### config.mk
export PLATFORM = asap7
export DESIGN_NAME = fb_serial_writer
export DESIGN_NICKNAME = d
export VERILOG_FILES = /design/src/rtl/fb_pkg.sv /design/src/rtl/fb_rx_timeout.sv /design/src/rtl/fb_serial_writer.sv
export SDC_FILE = /design/constraint.sdc
export NUM_CORES = 1
export LEC_CHECK = 0
export BUFFER_PORTS_ARGS = -buffer_cell BUFx3_ASAP7_75t_R
export CORE_UTILIZATION = 61
export CORNER = TC
export CTS_CLUSTER_DIAMETER = 40
export CTS_CLUSTER_SIZE = 30
export DETAILED_ROUTE_END_ITERATION = 12
export GPL_TIMING_DRIVEN = 0
export PLACE_DENSITY = 0.86
export SLEW_MARGIN = 20
export SYNTH_ARGS = -nofsm -noshare
export SYNTH_HDL_FRONTEND = slang
export SYNTH_HIERARCHICAL = 1
export SYNTH_MINIMUM_KEEP_SIZE = 0
export SYNTH_SLANG_ARGS = --single-unit
### constraint.sdc
# times in ps, capacitances in fF
create_clock -name clk -period 330 [get_ports clk]
set_input_delay 33 -clock clk [delete_from_list [all_inputs] [get_ports clk]]
set_output_delay 33 -clock clk [all_outputs]
set_load 10 [all_outputs]
### src/rtl/fb_pkg.sv
// Shared constants, parser states and address helper for the framebuffer writer.
package fb_pkg;

    localparam int FB_BYTES  = 9600;
    localparam int FB_ADDR_W = 14;
    localparam int FB_WIDTH  = 320;
    localparam int FB_HEIGHT = 240;

    localparam logic [7:0] SYNC_BYTE = 8'hA5;

    localparam logic [FB_ADDR_W-1:0] FB_LIM  = FB_ADDR_W'(FB_BYTES);
    localparam logic [FB_ADDR_W-1:0] FB_LAST = FB_ADDR_W'(FB_BYTES - 1);
    localparam logic [15:0]          LEN_LIM = 16'(FB_BYTES);

    typedef enum logic [2:0] {
        IDLE,
        ADDR_HI,
        ADDR_LO,
        LEN_HI,
        LEN_LO,
        DATA
    } fb_state_t;

    // Explicit wrap at the last framebuffer byte; 14 bits would not overflow here.
    function automatic logic [FB_ADDR_W-1:0] fb_next_addr(
        input logic [FB_ADDR_W-1:0] a
    );
        return (a == FB_LAST) ? '0 : a + 1'b1;
    endfunction

endpackage

### src/rtl/fb_rx_timeout.sv
// Restartable idle counter; pulses expired after TIMEOUT_CYCLES quiet clocks.
module fb_rx_timeout #(
    parameter int TIMEOUT_CYCLES = 1_000_000
) (
    input  logic clk,
    input  logic reset_n,
    input  logic run,
    input  logic restart,
    output logic expired
);

    localparam int CNT_W =
        (TIMEOUT_CYCLES > 2) ? $clog2(TIMEOUT_CYCLES) : 1;
    localparam logic [CNT_W-1:0] CNT_LAST = CNT_W'(TIMEOUT_CYCLES - 1);

    logic [CNT_W-1:0] cnt;

    assign expired = run && !restart && (cnt == CNT_LAST);

    always_ff @(posedge clk or negedge reset_n) begin
        if (!reset_n) begin
            cnt <= '0;
        end else if (!run || restart || expired) begin
            cnt <= '0;
        end else begin
            cnt <= cnt + 1'b1;
        end
    end

endmodule

### src/rtl/fb_serial_writer.sv
// UART packet parser writing bytes into the 320x240 mono framebuffer.
// Optional mid-packet idle abort: FB_SERIAL_WRITER_TIMEOUT_EN.
module fb_serial_writer
  import fb_pkg::*;
#(
  parameter int TIMEOUT_CYCLES = 1_000_000
) (
  input  logic                 clk,
  input  logic                 reset_n,
  input  logic [7:0]           rx_data,
  input  logic                 rx_valid,
  output logic [FB_ADDR_W-1:0] wr_addr,
  output logic [7:0]           wr_data,
  output logic                 wr_en,
  output logic                 busy,
  output logic                 pkt_done,
  output logic                 pkt_error
);

  fb_state_t            state;
  logic [5:0]           addr_hi_q;
  logic [7:0]           addr_lo_q;
  logic [7:0]           len_hi_q;
  logic [FB_ADDR_W-1:0] cur_addr;
  logic [FB_ADDR_W-1:0] remaining;

  logic [FB_ADDR_W-1:0] start_addr;
  logic [15:0]          len_req;
  logic                 hdr_bad;
  logic                 expired;

  assign start_addr = {addr_hi_q, addr_lo_q};
  assign len_req    = {len_hi_q, rx_data};
  assign hdr_bad    = (start_addr >= FB_LIM)
                   || (len_req > LEN_LIM);

`ifdef FB_SERIAL_WRITER_TIMEOUT_EN
  fb_rx_timeout #(
    .TIMEOUT_CYCLES(TIMEOUT_CYCLES)
  ) u_timeout (
    .clk     (clk),
    .reset_n (reset_n),
    .run     (state != IDLE),
    .restart (rx_valid),
    .expired (expired)
  );
`else
  assign expired = 1'b0;
`endif

  always_ff @(posedge clk or negedge reset_n) begin
    if (!reset_n) begin
      state     <= IDLE;
      addr_hi_q <= '0;
      addr_lo_q <= '0;
      len_hi_q  <= '0;
      cur_addr  <= '0;
      remaining <= '0;
      wr_addr   <= '0;
      wr_data   <= '0;
      wr_en     <= 1'b0;
      busy      <= 1'b0;
      pkt_done  <= 1'b0;
      pkt_error <= 1'b0;
    end else begin
      wr_en     <= 1'b0;
      pkt_done  <= 1'b0;
      pkt_error <= 1'b0;
      if (expired) begin
        state     <= IDLE;
        busy      <= 1'b0;
        pkt_error <= 1'b1;
      end else if (rx_valid) begin
        unique case (state)
          IDLE: begin
            if (rx_data == SYNC_BYTE) begin
              state <= ADDR_HI;
              busy  <= 1'b1;
            end
          end
          ADDR_HI: begin
            addr_hi_q <= rx_data[5:0];
            state     <= ADDR_LO;
          end
          ADDR_LO: begin
            addr_lo_q <= rx_data;
            state     <= LEN_HI;
          end
          LEN_HI: begin
            len_hi_q <= rx_data;
            state    <= LEN_LO;
          end
          LEN_LO: begin
            if (hdr_bad) begin
              pkt_error <= 1'b1;
              busy      <= 1'b0;
              state     <= IDLE;
            end else begin
              cur_addr  <= start_addr;
              remaining <= (len_req == 16'd0) ?
                           FB_LIM :
                           len_req[FB_ADDR_W-1:0];
              state     <= DATA;
            end
          end
          DATA: begin
            wr_en     <= 1'b1;
            wr_addr   <= cur_addr;
            wr_data   <= rx_data;
            cur_addr  <= fb_next_addr(cur_addr);
            remaining <= remaining - 1'b1;
            if (remaining == FB_ADDR_W'(1)) begin
              pkt_done <= 1'b1;
              busy     <= 1'b0;
              state    <= IDLE;
            end
          end
          default: begin
            state <= IDLE;
            busy  <= 1'b0;
          end
        endcase
      end
    end
  end

endmodule

==> impl_metrics.tcl <==
set metrics [dict create \
    hpwl_mm 1.15 \
    combinationalPowerShare 0.557 \
    layout_common_cells "DFFASRHQNx1, TIEHIx1, BUFx3" \
    place.gp.congestion 0.610 \
    slew_violations 0 \
    hold_slack_ps 5.71 \
    avgSynthCellArea_um2 0.138 \
    cts_tree "done" \
    syn_area_um2 69.3 \
    num_rows 39 \
    ys_seq_area_frac 0.432 \
    synth_cell_types 39 \
    outcome "finished, final reports clean" \
    min_period_ps 329 \
    core_um2 111 \
    clk_pin_slew_worst_paths_ps 45 \
    yosysWarningCount 32 \
    cts.path.max_buffers 2 \
    slowest_stage "DFFASRHQNx1" \
    async_reset_ff_frac 1.00 \
    relSlewSlack 0.757 \
    critPathKind "reg -> reg" \
    switching_power_w 0.000755 \
    syn_inst 504 \
    diodes 0 \
    die-area_um2 160 \
    hold_class "in -> reg" \
    max_clock_freq_mhz 3040 \
    grt_use_total 0.127 \
    clk_latency_ps 70 \
    worst_pin_slew_ps 77.8 \
    cp-start-kind "register" \
    cts_buffers 9 \
    initial_core_util 0.622 \
    drc 0 \
    endpoint_kind "register" \
    vias_per_cell 7.52 \
    drt_wl_total_mm 1.71 \
    hold_violations 0 \
    num-fill-cells 569 \
    io_buffers 34 \
    grt_pass1_wl_mm 2.62 \
    fin_worst_skew_ps 7.91 \
    finalCritPeriodShare 0.997 \
    setup_viol 0 \
    maxCapViolations 0 \
    crit_required_ps 384 \
    finalNetCount 691 \
    grt_max_degree 80 \
    clkPwrFrac 0.099 \
    finalWorstSetupSlack_ps 0.826 \
    area_delta_synth_final_pct 22.0 \
    leakagePower_nw 62.5 \
    crit_chain "AND5x2, AND4x2, AOI22x1, OAI21x1, BUFx3, AO32x2" \
    cp_data_arrival_time_ps 383 \
    pre_cts_slack_ps -0.940 \
    ys_ff_latch 79 \
    initialDrtViolationCount 182 \
    htreeDepth 3 \
    p_per_area_mw_per_mm2 19800 \
    vias 5735 \
    die_h_um 12.7 \
    power_frac_seq 0.343 \
    wl_per_cell_um 2.24 \
    drtAntennaViolNets 0 \
    critical_path.max_stage_delay_ps 78 \
    p_int_w 0.000923 \
    crit_fanout 6 \
    drive_above_1_share 0.356 \
    p_sw_frac 0.450 \
    die_w_um 12.7 \
    grt_pass1_vias 5056 \
    synth_ff_type "DFFASRHQNx1" \
    clock-sinks 79 \
    drt-pass1-iter-count 4 \
    io_pins 37 \
    overflow 0 \
    cts-root-buf "BUFx2" \
    vdd_ir_drop_max_v 0.0126 \
]
[Yosys cell counts (4+ instances only)]
cell / instances / area share
OR2x2: 22 / 0.028
AND2x2: 20 / 0.025
AOI22x1: 7 / 0.015
BUFx3: 4 / 0.0050
AO32x1: 10 / 0.017
AO32x2: 7 / 0.013
AND5x1: 4 / 0.0067
DFFASRHQNx1: 79 / 0.43
AND3x1: 16 / 0.020
AO21x1: 49 / 0.062
BUFx2: 27 / 0.028
AND4x1: 9 / 0.013
NOR2x1: 31 / 0.039
INVx1: 62 / 0.039
OA21x2: 30 / 0.044
OAI21x1: 10 / 0.017
OR5x1: 4 / 0.0067
OR3x1: 25 / 0.032
AOI21x1: 11 / 0.019
OR4x1: 12 / 0.018
OA211x2: 13 / 0.022
AO22x1: 6 / 0.011
NAND2x1: 19 / 0.024
[critical path: cells and delay by family (launching register included)]
kind	cells	cell delay, ps
compound gates	3	108
buf+inv	1	34
flops	1	78
simple gates	2	90
[metrics by stage]
| step | util | instance area (µm²) | setup TNS (ps) | total power [W] | instances |
|---|---|---|---|---|---|
| finish | 0.759 | 84.6 | 0 | 0.00168 | 763 |
| global route | 0.759 | 84.6 | -54.9 | 0.00172 | 763 |
| CTS | 0.727 | 81.0 | 0 | 0.00161 | 728 |
| detailed placement | 0.700 | 78.0 | -1.58 | 0.00145 | 694 |
| global placement | 0.700 | 78.0 | 0 | 0.00143 | 694 |
| floorplan | - | 72.7 | 0 | 0.00129 | 582 |
[cell families (layout without fill, tap and decap cells)]
logic type      Yosys count  count (layout)  share of synthesized area
simple gates            169             169                      0.230
other cells               1              79                   0.000631
compound gates          158             158                      0.256
buf+inv                  96             199                     0.0789
xor+xnor                  1               1                    0.00231
flops                    79              79                      0.432
[power by group through the flow]
stage,registers (W),clock network (W),logic [W]
final,0.000576,0.000167,0.000935
after global routing,0.000583,0.000176,0.000965
after CTS,0.000580,0.000166,0.000864
after detailed placement,0.000591,0,0.000857
after global placement,0.000588,0,0.000844
after floorplan,0.000569,0,0.000717
[final timing paths]
| path | start | to | slack, ps | depth (start not counted) |
|---|---|---|---|---|
| setup / recovery | len_hi_q[1]$_DFFE_PN0P_ | cur_addr[11]$_DFFE_PN0P_ | 0.8 | 6 |
| hold / removal | rx_data[0] | addr_hi_q[0]$_DFFE_PN0P_ | 6 | 3 |
| setup reg to reg | len_hi_q[1]$_DFFE_PN0P_ | cur_addr[11]$_DFFE_PN0P_ | 0.8 | 6 |
| hold reg to reg | wr_addr[8]$_DFFE_PN0P_ | wr_addr[8]$_DFFE_PN0P_ | 69 | 2 |
| max in group asynchronous | reset_n | len_hi_q[3]$_DFFE_PN0P_ | 249 | 6 |
| min in group asynchronous | reset_n | wr_addr[7]$_DFFE_PN0P_ | 13 | 5 |
[flip-flops by register name, indices dropped and copies added (netlist names)]
signal,count
pkt_error,1
wr_addr,14
state,3
remaining,14
len_hi_q,8
cur_addr,14
wr_en,1
addr_lo_q,8
busy,1
wr_data,8
pkt_done,1
addr_hi_q,6
[repair_timing]
| action | in CTS | in global routing |
|---|---|---|
| gates cloned | 0 | 1 |
| setup buffers | 1 | 26 |
| pin swaps | 1 | 5 |
| endpoints found under the hold margin | 32 | 49 |
| endpoints found under the setup margin | 12 | 21 |
| resized for setup | 0 | 3 |
| hold buffers | 17 | 6 |
[area by class of cell]
| cell class | count | area (µm²) | area share |
|---|---|---|---|
| Tap cell | 78 | 2.27 | 0.0269 |
| Tie cell | 79 | 3.46 | 0.0409 |
| Multi-Input combinational cell | 328 | 33.9 | 0.400 |
| Clock buffer | 10 | 0.860 | 0.0102 |
| Buffer | 34 | 2.77 | 0.0328 |
| Clock inverter | 6 | 0.831 | 0.00983 |
| Inverter | 62 | 2.71 | 0.0321 |
| Timing Repair Buffer | 87 | 7.86 | 0.0929 |
| Sequential cell | 79 | 29.9 | 0.354 |
[per-layer routing]
layer,vias to the layer above,global-route usage,wire length (µm)
M6,0,0,0
M1,2046,-,-
M3,575,0.264,876
M5,0,0.0335,43
M2,3066,0.292,521
M7,-,0,0
M4,48,0.0329,269
(Power assumes the default switching activity.)
